**src/rtl/irq_pending_latch_pkg.sv**
```systemverilog
// rtl/irq_pending_latch_pkg.sv - shared sizes, FSM encoding and priority helper for irq_pending_latch
package irq_pending_latch_pkg;

    localparam int NUM_SRC = 6;
    localparam int ID_W    = 3;

    // First id that does not name a source; acks at or above it are never valid
    localparam logic [ID_W-1:0] INVALID_ID = 3'd6;

    typedef enum logic [1:0] {
        ST_IDLE  = 2'd0,
        ST_REQ   = 2'd1,
        ST_CLEAR = 2'd2
    } state_t;

    // Index 0 is the highest priority, so the lowest set bit wins
    function automatic logic [ID_W-1:0] lowest_set(input logic [NUM_SRC-1:0] v);
        lowest_set = '0;
        for (int i = NUM_SRC - 1; i >= 0; i--) begin
            if (v[i]) lowest_set = ID_W'(i);
        end
    endfunction

endpackage

```
**src/rtl/irq_pending_latch_if.sv**
```systemverilog
// rtl/irq_pending_latch_if.sv - source, mask and request/acknowledge signals of irq_pending_latch
interface irq_pending_latch_if;
    import irq_pending_latch_pkg::*;

    logic [NUM_SRC-1:0] Irq_in;
    logic [NUM_SRC-1:0] Irq_mask;
    logic               Ack_valid;
    logic [ID_W-1:0]    Ack_id;
    logic [NUM_SRC-1:0] Pending;
    logic [NUM_SRC-1:0] Masked_pending;
    logic               Irq_req;
    logic [ID_W-1:0]    Irq_id;
    logic               Ack_err;

    modport master (
        output Irq_in, Irq_mask, Ack_valid, Ack_id,
        input  Pending, Masked_pending, Irq_req, Irq_id, Ack_err
    );

    modport slave (
        input  Irq_in, Irq_mask, Ack_valid, Ack_id,
        output Pending, Masked_pending, Irq_req, Irq_id, Ack_err
    );

endinterface

```
**src/rtl/irq_pending_latch_frontend.sv**
```systemverilog
// rtl/irq_pending_latch_frontend.sv - irq_src_frontend: optional IRQ_SYNC_EN synchronizer, edge/level selection
module irq_src_frontend #(
    parameter int           W         = 6,
    parameter logic [W-1:0] EDGE_MASK = {W{1'b1}}
) (
    input  logic         Clock,
    input  logic         Reset_n,
    input  logic [W-1:0] i_irq,
    output logic [W-1:0] o_s
);

    logic [W-1:0] w_lvl;
    logic [W-1:0] r_prev;

`ifdef IRQ_SYNC_EN
    logic [W-1:0] r_sync1;
    logic [W-1:0] r_sync2;

    always_ff @(posedge Clock or negedge Reset_n) begin
        if (!Reset_n) begin
            r_sync1 <= '0;
            r_sync2 <= '0;
        end else begin
            r_sync1 <= i_irq;
            r_sync2 <= r_sync1;
        end
    end

    assign w_lvl = r_sync2;
`else
    assign w_lvl = i_irq;
`endif

    always_ff @(posedge Clock or negedge Reset_n) begin
        if (!Reset_n) r_prev <= '0;
        else          r_prev <= w_lvl;
    end

    assign o_s = (EDGE_MASK & w_lvl & ~r_prev) | (~EDGE_MASK & w_lvl);

endmodule

```
**src/rtl/irq_pending_latch.sv**
```systemverilog
// rtl/irq_pending_latch.sv - pending register, priority pick and request/ack FSM (IRQ_SYNC_EN selects input synchronizer)
module irq_pending_latch
    import irq_pending_latch_pkg::*;
#(
    parameter logic [NUM_SRC-1:0] EDGE_MASK = 6'b111111
) (
    input  logic                Clock,
    input  logic                Reset_n,
    irq_pending_latch_if.slave  bus
);

    localparam logic [NUM_SRC-1:0] ONE_HOT0 = {{(NUM_SRC-1){1'b0}}, 1'b1};

    logic [NUM_SRC-1:0] w_s;
    logic [NUM_SRC-1:0] w_masked;
    logic [NUM_SRC-1:0] w_clr;
    logic [NUM_SRC-1:0] r_pending;
    state_t             r_state;
    state_t             w_state_nxt;
    logic [ID_W-1:0]    r_irq_id;
    logic [ID_W-1:0]    w_irq_id_nxt;
    logic               r_ack_err;
    logic               w_ack_err_nxt;
    logic               w_ack_match;

    irq_src_frontend #(
        .W         (NUM_SRC),
        .EDGE_MASK (EDGE_MASK)
    ) u_frontend (
        .Clock   (Clock),
        .Reset_n (Reset_n),
        .i_irq   (bus.Irq_in),
        .o_s     (w_s)
    );

    assign w_masked    = r_pending & bus.Irq_mask;
    assign w_ack_match = (bus.Ack_id < INVALID_ID) && (bus.Ack_id == r_irq_id);

    always_comb begin
        w_state_nxt   = r_state;
        w_irq_id_nxt  = r_irq_id;
        w_ack_err_nxt = 1'b0;
        w_clr         = '0;
        case (r_state)
            ST_IDLE: begin
                if (|w_masked) begin
                    w_state_nxt  = ST_REQ;
                    w_irq_id_nxt = lowest_set(w_masked);
                end
            end
            ST_REQ: begin
                if (bus.Ack_valid) begin
                    if (w_ack_match) w_state_nxt   = ST_CLEAR;
                    else             w_ack_err_nxt = 1'b1;
                end
            end
            ST_CLEAR: begin
                w_clr       = ONE_HOT0 << r_irq_id;
                w_state_nxt = ST_IDLE;
            end
            default: w_state_nxt = ST_IDLE;
        endcase
    end

    always_ff @(posedge Clock or negedge Reset_n) begin
        if (!Reset_n) begin
            r_state   <= ST_IDLE;
            r_irq_id  <= '0;
            r_ack_err <= 1'b0;
        end else begin
            r_state   <= w_state_nxt;
            r_irq_id  <= w_irq_id_nxt;
            r_ack_err <= w_ack_err_nxt;
        end
    end

    // Set is OR-ed after the clear so an edge arriving during CLEAR survives
    always_ff @(posedge Clock or negedge Reset_n) begin
        if (!Reset_n) r_pending <= '0;
        else          r_pending <= (r_pending & ~w_clr) | w_s;
    end

    assign bus.Pending        = r_pending;
    assign bus.Masked_pending = w_masked;
    assign bus.Irq_req        = (r_state == ST_REQ);
    assign bus.Irq_id         = r_irq_id;
    assign bus.Ack_err        = r_ack_err;

endmodule
```
**src/flat_wrapper.sv**
```systemverilog
// flat-port wrapper written by rule: the top's interface ports become plain ports
module irq_pending_latch_flat import irq_pending_latch_pkg::*;
#(
    parameter logic [NUM_SRC-1:0] EDGE_MASK = 6'b111111
)
  (Clock, Reset_n, bus_Irq_in, bus_Irq_mask, bus_Ack_valid, bus_Ack_id, bus_Pending, bus_Masked_pending, bus_Irq_req, bus_Irq_id, bus_Ack_err);
  irq_pending_latch_if bus_i ();
  input  logic Clock;
  input  logic Reset_n;
  input wire logic [$bits(bus_i.Irq_in)-1:0] bus_Irq_in;
  input wire logic [$bits(bus_i.Irq_mask)-1:0] bus_Irq_mask;
  input wire logic [$bits(bus_i.Ack_valid)-1:0] bus_Ack_valid;
  input wire logic [$bits(bus_i.Ack_id)-1:0] bus_Ack_id;
  output wire logic [$bits(bus_i.Pending)-1:0] bus_Pending;
  output wire logic [$bits(bus_i.Masked_pending)-1:0] bus_Masked_pending;
  output wire logic [$bits(bus_i.Irq_req)-1:0] bus_Irq_req;
  output wire logic [$bits(bus_i.Irq_id)-1:0] bus_Irq_id;
  output wire logic [$bits(bus_i.Ack_err)-1:0] bus_Ack_err;
  assign bus_i.Irq_in = bus_Irq_in;
  assign bus_i.Irq_mask = bus_Irq_mask;
  assign bus_i.Ack_valid = bus_Ack_valid;
  assign bus_i.Ack_id = bus_Ack_id;
  assign bus_Pending = bus_i.Pending;
  assign bus_Masked_pending = bus_i.Masked_pending;
  assign bus_Irq_req = bus_i.Irq_req;
  assign bus_Irq_id = bus_i.Irq_id;
  assign bus_Ack_err = bus_i.Ack_err;
  irq_pending_latch #(.EDGE_MASK(EDGE_MASK)) u_core (.Clock(Clock), .Reset_n(Reset_n), .bus(bus_i));
endmodule
```
**config.mk**
```make
export PLATFORM = ihp-sg13g2
export DESIGN_NAME = irq_pending_latch_flat
export DESIGN_NICKNAME = d
export VERILOG_FILES = /design/src/rtl/irq_pending_latch_pkg.sv /design/src/rtl/irq_pending_latch_if.sv /design/src/rtl/irq_pending_latch_frontend.sv /design/src/rtl/irq_pending_latch.sv /design/src/flat_wrapper.sv
export SDC_FILE = /design/constraint.sdc
export NUM_CORES = 1
export LEC_CHECK = 0
export BUFFER_PORTS_ARGS = -buffer_cell sg13g2_buf_2
export CAP_MARGIN = 30
export CORE_AREA = 30 30 93 96
export CTS_CLUSTER_SIZE = 6
export DETAILED_ROUTE_END_ITERATION = 6
export DIE_AREA = 0 0 123 126
export SLEW_MARGIN = 40
export SYNTH_ARGS = -nofsm -noshare
export SYNTH_HDL_FRONTEND = slang
export SYNTH_SLANG_ARGS = --single-unit
```
**constraint.sdc**
```tcl
create_clock -name Clock -period 0.99 [get_ports Clock]
set_input_delay 0.099 -clock Clock [delete_from_list [all_inputs] [get_ports Clock]]
set_output_delay 0.099 -clock Clock [all_outputs]
set_load 0.005 [all_outputs]
```
Word level (Yosys, flattened, before mapping)
Cells that the tools add are included.
W data, S select, Z words.

storage, ports and cells
  register bits = 18
  bits in latches = 0
  RAM bits = 0
  bits in read-only memories = 0
  input port bits = 18
  output and inout port bits = 17
  logic and storage cells = 38
  memories = 0

operators by class
  add/subtract/negate cells = 0
  multiply operators = 0
  divide/modulo/power cells = 0
  order comparisons = 1
  equal/unequal tests = 6
  shift operators = 1
  muxes and demuxes = 14
  bitwise logic cells = 6
  reduce and logical (&&, ||, !) cells = 5

operator list
  cell                   count
  $and A6 B6 Y6          3
  $mux W3                6
  $not A6 Y6             2
  $mux W2                3
  $mux W6                1
  $or A6 B6 Y6           1
  $reduce_or A6 Y1       1
  $shl A1 B3 Y6 const A  1
  $ne A2 B1 Y1 const B   2
  $pmux W2 S2            1
  $eq A3 B3 Y1           1
  $lt A3 B3 Y1 const B   1
  $mux W1                3
  $reduce_and A3 Y1      1
  $eq A2 B1 Y1 const B   1
  $eq A2 B2 Y1 const B   1
  $logic_not A2 Y1       1
  $ne A2 B2 Y1 const B   1
  $reduce_and A2 Y1      1
  $logic_and A1 B1 Y1    1

Logic depth before layout (Yosys ltp)
Gate-level depths: netlist (run 1).

  depth after elaboration = 7
  mapped depth = 4
  gate-level depth less buffers = 4

Modules after synthesis
From an unflattened synthesis (run 1), not the netlist that was laid out.

unflattened totals
  cells, all modules = 76
  area, all modules = 1491.3 µm²

by module, submodules not included
  module             times used  cells each  area an instance (µm²)  seq. area each (µm²)
  irq_pending_latch  1           64          1121.1                  587.9
  irq_src_frontend   1           12          370.1                   293.9

Worst setup path after synthesis (run 1)
OpenSTA, ideal clock, no wires.

  path kind = flip-flop to flip-flop
  start = reg u_core.r_pending[1], in the netlist u_core.bus.Pending[1]
  end = reg u_core.r_irq_id[0], in the netlist u_core.bus.Irq_id[0]
  setup time = 0.122 ns
  arrival time = 0.604 ns
  data required time = 0.868 ns
  path slack = 0.263 ns
  stages on the path, launching flop included = 5
  buffers on the path = 0
  clock period less this slack = 0.727 ns
  cell sequence = dfrbpq_1 a22oi_1 a21oi_1 nor2_2 mux2_1

between the ends
  cells in the longest elaborated chain, start to end = 3

RTL lines
  what                                                           RTL line                                              RTL
  start, declared                                                irq_pending_latch.sv:17                               logic [NUM_SRC-1:0] r_pending;
  start signal, assigned                                         irq_pending_latch.sv:80                               else r_pending <= (r_pending & ~w_clr) | w_s;
  $and A6 B6 Y6 *                                                irq_pending_latch.sv:36                               assign w_masked = r_pending & bus.Irq_mask;
  $reduce_or A6 Y1 / $mux W3 (equally long branches)             irq_pending_latch.sv:46, irq_pending_latch_pkg.sv:20
  $reduce_and A2 Y1 (no line) / $mux W3 (equally long branches)  --
  end signal, assigned                                           irq_pending_latch.sv:72                               r_irq_id <= w_irq_id_nxt;
  end, declared                                                  irq_pending_latch.sv:20                               logic [ID_W-1:0] r_irq_id;

Mark *: on every way between the ends. The rest lies on a longest branch, timed or not.
A chain may end at the register's enable or synchronous reset.

Worst setup path in the final report (run 1)
  start = reg u_core.r_irq_id[1], in the netlist u_core.bus.Irq_id[1]
  end = reg u_core.r_state[0]

between the ends
  cells in the longest elaborated chain, start to end = 4

RTL lines
  what                         RTL line                 RTL
  $eq A3 B3 Y1                 irq_pending_latch.sv:37  assign w_ack_match = (bus.Ack_id < INVALID_ID) && (bus.Ack_id == r_irq_id);
  $logic_and A1 B1 Y1          irq_pending_latch.sv:37
  $ne A2 B1 Y1 (no line)       --
  $reduce_and A3 Y1 (no line)  --
  end signal, assigned         irq_pending_latch.sv:71  r_state <= w_state_nxt;
  end, declared                irq_pending_latch.sv:18  state_t r_state;

Every way passes these cells.

==> flow_metrics.env, run 1 <==
export IMPL_ant_nets=0
export IMPL_final_cell_area_mm2=0.00194
export IMPL_n_antenna_cell=0
export IMPL_worst_path_buf_inv=0
export IMPL_drv_fanout=0
export IMPL_critical_path_top_delay_family="flip-flops"
export IMPL_design_core_area_mm2=0.00401
export IMPL_cts_root_buf="buf_2"
export IMPL_clock_skew_final_ns=0.00774
export IMPL_synth_common_cells="dfrbpq_1, o21ai_1, inv_1"
export IMPL_die_area_mm2=0.0155
export IMPL_placed_cells=118
export IMPL_grtUsageTotal_pct=3.32
export IMPL_first_pass_iters=4
export IMPL_status="finished, final reports clean"
export IMPL_period_share_pct=85.4
export IMPL_finalWirelength_mm=3.64
export IMPL_hpwl_mm=3.01
export IMPL_wire_per_inst_um=27.8
export IMPL_swShare_pct=23.4
export IMPL_critPathLaunchType="flop"
export IMPL_whs_path_depth=3
export IMPL_synth_top_area_share_pct=60.5
export IMPL_crit_path_end_kind="flop"
export IMPL_synth_area_leaders="dfrbpq_1, o21ai_1, and2_1, a22oi_1, inv_1"
export IMPL_synth_seq_cells=18
export IMPL_clock_sinks=18
export IMPL_hold_path_class="in -> reg"
export IMPL_fmax_mhz=1180
export IMPL_worst_path_stages=4
export IMPL_power_density_mw_per_mm2=939
export IMPL_cpMaxStageDelayCell="dfrbpq_1"
export IMPL_combPwrFrac_pct=21.6
export IMPL_die_height_um=126
export IMPL_finalMaxSlewViolations=0
export IMPL_htreeDepth=2
export IMPL_yosysUniqueCellTypes=20
export IMPL_synthFlopType="dfrbpq_1"
export IMPL_peakVddDrop_uv=11000
export IMPL_fp_row_count=17
export IMPL_hold_violations=0
export IMPL_via_per_inst=5.50
export IMPL_grt_ovfl_total=0
export IMPL_gp_congestion=0.553
export IMPL_yosysMostFrequentCell="dfrbpq_1"
export IMPL_clkTransAtPathRegs_ns=0.06
export IMPL_reg2regPathDepth=4
export IMPL_insertion_delay_ns=0.19
export IMPL_synth_area_mm2=0.00146
export IMPL_pwr_share_seq_pct=63.5
export IMPL_period_minus_slack_ns=0.845
export IMPL_ys_seq_area_share_pct=60.5
export IMPL_worstPathArrival_ns=0.92
export IMPL_start_util_pct=36.3
export IMPL_syn_avg_cell_area_um2=18.0
export IMPL_fin_nets=149
export IMPL_maxSlewHeadroom_pct=92.8
export IMPL_worstPathMaxFanout=7
export IMPL_fin_cells=131
export IMPL_tap_cells=0
export IMPL_die_width_um=123
export IMPL_path_class="reg -> reg"
export IMPL_rsz0062_at_grt="no"
export IMPL_port_buffers=34
export IMPL_area_growth_pct=33.4
export IMPL_io_pins=35
export IMPL_finalSetupViolCount=0
export IMPL_grt_pass1_wl_mm=5.47
export IMPL_p_leak_nw=138
export IMPL_setup_tns_ns=0
export IMPL_cts_tree="done"
export IMPL_first_iter_violations=30
export IMPL_yosys_area_top_type="dfrbpq_1"
export IMPL_synth_nets=99
export IMPL_drc_errors=0
export IMPL_grt_pass1_vias=796
export IMPL_vias=721
export IMPL_crit_path_cell_trace="xnor2_1 > a22oi_1 > o21ai_1 > nand2_1"
export IMPL_worst_pin_slew_ns=0.182
export IMPL_syn_inst=81
export IMPL_hold_ws_ns=0.0773
export IMPL_maxCapViolCount=0
export IMPL_drive_gt1_share_pct=32.1
export IMPL_worst_ep_required_time_ns=1.06
export IMPL_antenna_found_initial=0
export IMPL_cts_setup_buffers=0
export IMPL_switching_power_mw=0.427
export IMPL_critPathMaxStageDelay_ns=0.26
export IMPL_ctsResizeCount=0
export IMPL_power_frac_clock_pct=14.9
export IMPL_yosys_warnings=1
export IMPL_dpl_instance_area_mm2=0.00179
export IMPL_grt_max_degree=8
export IMPL_p_int_mw=1.40
export IMPL_cts_buffers=5
export IMPL_clk_path_buf_depth=2
export IMPL_cts_hold_fix_buffers=6
[worst min-delay path, cell delays in order]
cell     delay (ns)
buf_2          0.07
nand2_1        0.04
a21oi_1        0.03
[metrics by stage]
stage / power, mW / setup WS (ns) / utilization [%]
floorplan: 1.36 / 0.263 / -
global placement: 1.55 / 0.182 / 44.6
detailed placement: 1.56 / 0.156 / 44.6
CTS: 1.85 / 0.134 / 48.5
global route: 1.92 / 0.0561 / 48.5
finish: 1.82 / 0.145 / 48.5
[path summary, 6_finish.rpt]
kind | start | endpoint | slack, ns
setup / recovery | u_core.bus.Irq_id[1]$_DFFE_PN0P_ | u_core.r_state[0]$_DFFE_PN0P_ | 0.14
hold / removal | bus_Ack_valid | u_core.bus.Ack_err$_DFF_PN0_ | 0.08
setup reg to reg | u_core.bus.Irq_id[1]$_DFFE_PN0P_ | u_core.r_state[0]$_DFFE_PN0P_ | 0.14
hold reg to reg | u_core.u_frontend.r_prev[5]$_DFF_PN0_ | u_core.bus.Pending[5]$_DFF_PN0_ | 0.26
max in group asynchronous | Reset_n | u_core.bus.Irq_id[0]$_DFFE_PN0P_ | 0.61
min in group asynchronous | Reset_n | u_core.bus.Pending[5]$_DFF_PN0_ | 0.14
[cell families (layout without fill, tap and decap cells)]
logic type             count (synthesis)  after routing  share of synthesized area (%)
XOR/XNOR                               2              2                           1.99
multiplexers                           1              1                           1.25
AND/OR/NAND/NOR                       30             30                           18.6
flip-flops                            18             18                           60.5
AO/OA/AOI/OAI                         21             21                           14.3
buffers and inverters                  9             59                           3.36
[final cells by class]
| cell class | instances | area (um2) |
|---|---|---|
| Fill cell | 251 | 2070 |
| Sequential cell | 18 | 882 |
| Multi-Input combinational cell | 54 | 526 |
| Timing Repair Buffer | 43 | 430 |
| Inverter | 9 | 49.0 |
| Clock buffer | 5 | 45.4 |
| Clock inverter | 2 | 10.9 |
[sequential cells by signal (all words and copies together), names as in the netlist]
register,flops
u_core.bus.Ack_err,1
u_core.bus.Irq_id,3
u_core.u_frontend.r_prev,6
u_core.bus.Pending,6
u_core.r_state,2
[cells in the final DEF, fill, tap and decap left out, drive strengths merged]
master,count
buf,42
dfrbpq,18
inv,11
o21ai,11
nor2,7
and2,6
dlygate4sd3,6
nor2b,5
nand2,5
a22oi,5
a21oi,3
nand3b,2
xnor2,2
or2,2
nor4,1
a21o,1
nand2b,1
and4,1
a221oi,1
mux2,1
[power by group through the flow]
| stage | logic [mW] | registers [mW] | clock network [mW] |
|---|---|---|---|
| CTS | 0.405 | 1.16 | 0.281 |
| floorplan | 0.201 | 1.16 | 0 |
| global placement | 0.381 | 1.17 | 0 |
| detailed placement | 0.389 | 1.17 | 0 |
| global route | 0.442 | 1.17 | 0.305 |
| finish | 0.395 | 1.16 | 0.272 |
[metal layers]
| layer | GRT usage (%) | wire length, um | up-vias |
|---|---|---|---|
| Metal3 | 5.90 | 1720 | 8 |
| Metal4 | 0 | 25 | 0 |
| Metal5 | 0 | 0 | - |
| Metal1 | - | - | 389 |
| Metal2 | 7.59 | 1900 | 324 |
Note: power is estimated with default switching activity, not from simulation.
==> inputs of run 2 (changes only) <==
Settings changed: RECOVER_POWER from default to 100.
==> run 2 against run 1 <==
  * Wire length fell by 0.82%
  * Sequential power barely moved
  * Sequential share of layout area rose by 1.0 points
  * Register-to-register slack barely moved
  * Maximum frequency fell by 1.3%
  * Design area fell by 2.1%
  * Sequential cell count did not move
  * Non-clock buffer count did not move
  * Clock power barely moved
  * Core utilization fell by 1.0 points
  * Setup slack got worse by 0.011 ns
==> flow_metrics.env, run 2 (synthesized netlist as in run 1, its figures left out) <==
export IMPL_first_iter_violations=42
export IMPL_layout_commonest_cell="buf_1"
export IMPL_worst_pin_slew_ns=0.208
export IMPL_cts_setup_buffers=0
export IMPL_cts_buffers=5
export IMPL_period_minus_slack_ns=0.857
export IMPL_maxCapViolCount=0
export IMPL_grt_max_degree=8
export IMPL_worstPathArrival_ns=0.93
export IMPL_finalWirelength_mm=3.61
export IMPL_cts_tree="done"
export IMPL_fmax_mhz=1170
export IMPL_status="finished, final reports clean"
export IMPL_path_class="reg -> reg"
export IMPL_hold_ws_ns=0.0776
export IMPL_metal4_length_um=35
export IMPL_final_cell_area_mm2=0.00190
export IMPL_design_core_area_mm2=0.00401
export IMPL_period_share_pct=86.5
export IMPL_port_buffers=34
export IMPL_rsz0062_at_grt="no"
export IMPL_grt_pass1_vias=796
export IMPL_grt_ovfl_total=0
export IMPL_grt_pass1_wl_mm=5.47
export IMPL_wl_metal2_mm=1.83
export IMPL_peakVddDrop_uv=11000
export IMPL_worst_ep_required_time_ns=1.06
export IMPL_preCtsSetupSlack_ns=0.156
export IMPL_power_density_mw_per_mm2=946
export IMPL_fin_nets=149
export IMPL_maxSlewHeadroom_pct=91.7
export IMPL_clock_skew_final_ns=0.00904
export IMPL_die_area_mm2=0.0155
export IMPL_hold_violations=0
export IMPL_setup_tns_ns=0
export IMPL_p_leak_nw=139
export IMPL_dr_wl_metal3_mm=1.74
export IMPL_clkTransAtPathRegs_ns=0.06
export IMPL_first_pass_iters=4
export IMPL_die_width_um=123
export IMPL_n_antenna_cell=0
export IMPL_insertion_delay_ns=0.19
export IMPL_fill_cells=254
export IMPL_finalMaxSlewViolations=0
export IMPL_cts_root_buf="buf_2"
export IMPL_gp_congestion=0.553
export IMPL_hold_path_class="in -> reg"
export IMPL_grtUsageTotal_pct=3.32
export IMPL_finalSetupViolCount=0
export IMPL_wire_per_inst_um=27.5
export IMPL_tap_cells=0
export IMPL_clock_sinks=18
export IMPL_hpwl_mm=3.01
export IMPL_via_per_inst=5.60
export IMPL_ant_nets=0
export IMPL_die_height_um=126
export IMPL_htreeDepth=2
export IMPL_clk_path_buf_depth=2
export IMPL_final_cell_mix="buf_1, buf_2, dfrbpq_1"
export IMPL_antenna_found_initial=0
export IMPL_fp_row_count=17
export IMPL_area_growth_pct=30.5
export IMPL_dpl_instance_area_mm2=0.00179
export IMPL_io_pins=35
export IMPL_start_util_pct=36.3
export IMPL_worst_slack_ns=0.133
export IMPL_drv_fanout=0
export IMPL_drc_errors=0
export IMPL_worstPathMaxFanout=7
export IMPL_vias=734
export IMPL_crit_path_end_kind="flop"
export IMPL_drive_gt1_share_pct=15.3
export IMPL_critPathLaunchType="flop"
run 2: cell types whose count changed in the layout (fill, tap and decap cells not counted):
cell	delta
buf_1	+21
nor2_1	+1
buf_2	-21
nor2_2	-1
run 2: critical path, stage by stage, from the launching register on:
cell and delay [ns]:
dfrbpq_1 0.26, xnor2_1 0.12, a22oi_1 0.09, o21ai_1 0.16, nand2_1 0.10
run 2: path summary, 6_finish.rpt:
| path | start | slack (ns) | depth (start not counted) | end |
|---|---|---|---|---|
| max | u_core.bus.Irq_id[1]$_DFFE_PN0P_ | 0.13 | 4 | u_core.r_state[0]$_DFFE_PN0P_ |
| min | bus_Ack_valid | 0.08 | 3 | u_core.bus.Ack_err$_DFF_PN0_ |
| max reg2reg | u_core.bus.Irq_id[1]$_DFFE_PN0P_ | 0.13 | 4 | u_core.r_state[0]$_DFFE_PN0P_ |
| min reg2reg | u_core.u_frontend.r_prev[5]$_DFF_PN0_ | 0.26 | 1 | u_core.bus.Pending[5]$_DFF_PN0_ |
| max in group asynchronous | Reset_n | 0.50 | 2 | u_core.bus.Pending[3]$_DFF_PN0_ |
| min in group asynchronous | Reset_n | 0.21 | 1 | u_core.bus.Pending[5]$_DFF_PN0_ |
run 2: repair_timing:
item,CTS,global route
hold buffers,6,0
endpoints found under the hold margin,6,0
gates resized for setup,0,0
run 2: final cells by class:
| class | count | area, um2 | share of cell area (%) |
|---|---|---|---|
| Clock buffer | 5 | 45.4 | 2.39 |
| Inverter | 9 | 49.0 | 2.58 |
| Sequential cell | 18 | 882 | 46.4 |
| Clock inverter | 2 | 10.9 | 0.573 |
| Multi-Input combinational cell | 54 | 523 | 27.5 |
| Timing Repair Buffer | 43 | 392 | 20.6 |
run 2: layer usage:
metal	GRT usage, %	share of wire (%)	vias up
Metal1	-	-	387
Metal2	7.59	51	337
Metal3	5.90	48	10
Metal4	0	0.97	0
Metal5	0	0	-
run 2: report_power, final:
group / internal (mW) / total, mW / switching [mW]
sequential: 1.08 / 1.16 / 0.0750
clock: 0.107 / 0.272 / 0.166
combinational: 0.183 / 0.369 / 0.186
run 2: stage by stage:
stage	util [%]	total power, mW	cells
2_1_floorplan	-	1.36	81
3_3_place_gp	44.6	1.55	118
3_5_place_dp	44.6	1.56	118
4_1_cts	48.5	1.85	131
5_1_grt	47.4	1.89	131
6_report	47.4	1.80	131
==> inputs of run 3 (changes only) <==
Settings changed: CTS_BUF_LIST from default to sg13g2_buf_8, GPL_ROUTABILITY_DRIVEN from default to 1, SETUP_SLACK_MARGIN from default to 0.2.
==> run 3 against run 2 <==
  * Design area is 4.5% higher
  * Clock-buffer cell count unchanged
  * Sequential cell count did not move
  * Critical path depth unchanged
  * Non-clock buffer count up 7
  * Setup slack hardly changed
  * First-iteration DRC count increased by 7.1%
  * Hold slack got worse by 0.028 ns
  * Wire length increased by 6.0%
  * Sequential share of layout area shrank 1.8 points
  * Critical path type unchanged
  * Critical endpoint is now u_core.bus.Irq_id[0]$_DFFE_PN0P_
  * Largest power group unchanged
  * Highest routed layer unchanged
==> flow_metrics.env, run 3 (synthesized netlist as in run 1, its figures left out) <==
export IMPL_die_area_mm2=0.0155
export IMPL_antenna_found_initial=0
export IMPL_die_width_um=123
export IMPL_power_density_mw_per_mm2=1110
export IMPL_start_util_pct=36.3
export IMPL_final_cell_mix="buf_1, buf_2, dfrbpq_1"
export IMPL_via_per_inst=5.51
export IMPL_wire_per_inst_um=27.7
export IMPL_crit_path_end_kind="flop"
export IMPL_drv_fanout=0
export IMPL_clk_path_buf_depth=2
export IMPL_first_iter_violations=45
export IMPL_design_core_area_mm2=0.00401
export IMPL_insertion_delay_ns=0.14
export IMPL_finalMaxSlewViolations=0
export IMPL_worst_ep_required_time_ns=1.01
export IMPL_finalPower_mw=2.20
export IMPL_drc_errors=0
export IMPL_tap_cells=0
export IMPL_cts_tree="done"
export IMPL_n_antenna_cell=0
export IMPL_clkTransAtPathRegs_ns=0.03
export IMPL_period_minus_slack_ns=0.856
export IMPL_peakVddDrop_uv=7440
export IMPL_period_share_pct=86.5
export IMPL_maxCapViolCount=0
export IMPL_worst_slack_ns=0.134
export IMPL_first_pass_iters=4
export IMPL_hold_violations=0
export IMPL_layout_commonest_cell="buf_1"
export IMPL_worstPathMaxFanout=4
export IMPL_status="finished, final reports clean"
export IMPL_cts_hold_fix_buffers=0
export IMPL_grt_ovfl_total=0
export IMPL_critPathLaunchType="flop"
export IMPL_io_pins=35
export IMPL_die_height_um=126
export IMPL_port_buffers=34
export IMPL_path_class="reg -> reg"
export IMPL_finalSetupViolCount=0
export IMPL_worst_pin_slew_ns=0.212
export IMPL_gp_congestion=0.553
export IMPL_cts_buffers=5
export IMPL_preCtsSetupSlack_ns=0.156
export IMPL_finalWirelength_mm=3.83
export IMPL_area_growth_pct=36.4
export IMPL_maxSlewHeadroom_pct=91.5
export IMPL_grt_pass1_wl_mm=5.51
export IMPL_p_leak_nw=136
export IMPL_setup_tns_ns=0
export IMPL_fin_cells=138
export IMPL_hpwl_mm=3.01
export IMPL_cts_root_buf="buf_8"
export IMPL_grtUsageTotal_pct=3.40
export IMPL_grt_max_degree=8
export IMPL_hold_path_class="in -> reg"
export IMPL_grt_pass1_vias=783
export IMPL_clock_sinks=18
export IMPL_rsz0062_at_grt="yes"
export IMPL_vias=761
export IMPL_fmax_mhz=1170
export IMPL_htreeDepth=2
export IMPL_drive_gt1_share_pct=19.6
export IMPL_placed_cells=118
export IMPL_fp_row_count=17
export IMPL_fin_nets=156
export IMPL_worstPathArrival_ns=0.88
export IMPL_ant_nets=0
export IMPL_clock_skew_final_ns=0.00173
-- run 3: cell count changes in the layout (fill, tap and decap cells not counted), sizes merged --
| cell | before | now |
|---|---|---|
| buf | 42 | 55 |
| dlygate4sd3 | 6 | 0 |
-- run 3: through the flow --
stage | instance area (um2) | util [%] | hold slack [ns]
finish | 1990 | 49.5 | 0.0498
global route | 1990 | 49.5 | 0.0410
CTS | 1950 | 48.6 | 0.0468
detailed placement | 1790 | 44.6 | 0.197
global placement | 1790 | 44.6 | 0.197
floorplan | 1460 | - | 0.131
-- run 3: worst paths after layout --
kind	startpoint	slack, ns	cells past startpoint	end
min in group asynchronous	Reset_n	0.26	1	u_core.bus.Pending[5]$_DFF_PN0_
min reg2reg	u_core.u_frontend.r_prev[5]$_DFF_PN0_	0.26	1	u_core.bus.Pending[5]$_DFF_PN0_
min	bus_Irq_in[2]	0.05	1	u_core.u_frontend.r_prev[2]$_DFF_PN0_
max	u_core.bus.Pending[1]$_DFF_PN0_	0.13	4	u_core.bus.Irq_id[0]$_DFFE_PN0P_
max reg2reg	u_core.bus.Pending[1]$_DFF_PN0_	0.13	4	u_core.bus.Irq_id[0]$_DFFE_PN0P_
max in group asynchronous	Reset_n	0.45	2	u_core.bus.Irq_id[2]$_DFFE_PN0P_
-- run 3: area by class of cell --
cell class,instances,area (um2)
Fill cell,253,2020
Sequential cell,18,885
Multi-Input combinational cell,54,530
Timing Repair Buffer,50,394
Clock buffer,5,118
Inverter,9,49.0
Clock inverter,2,10.9
-- run 3: worst max-delay path, cell delays in order, from the launching register on --
cell      delay, ns
dfrbpq_1       0.20
a22oi_1        0.13
a21oi_1        0.12
nor2_1         0.11
mux2_1         0.17
-- run 3: what timing repair did --
| item | 4_1_cts | 5_1_grt |
|---|---|---|
| pin swaps | 6 | 10 |
| endpoints found under the setup margin | 5 | 10 |
| setup buffers | 2 | 11 |
| gates resized for setup | 5 | 8 |
-- run 3: routing by layer --
layer | track usage [%] | wire length [um] | vias to the layer above
Metal4 | 0 | 89 | 0
Metal2 | 7.62 | 1930 | 342
Metal3 | 6.12 | 1800 | 13
Metal5 | 0 | 0 | -
Metal1 | - | - | 406
-- run 3: report_power, final --
part           internal (mW)  switching [mW]
registers               1.09          0.0748
clock network          0.377           0.200
logic                  0.240           0.222
total                   1.71           0.496
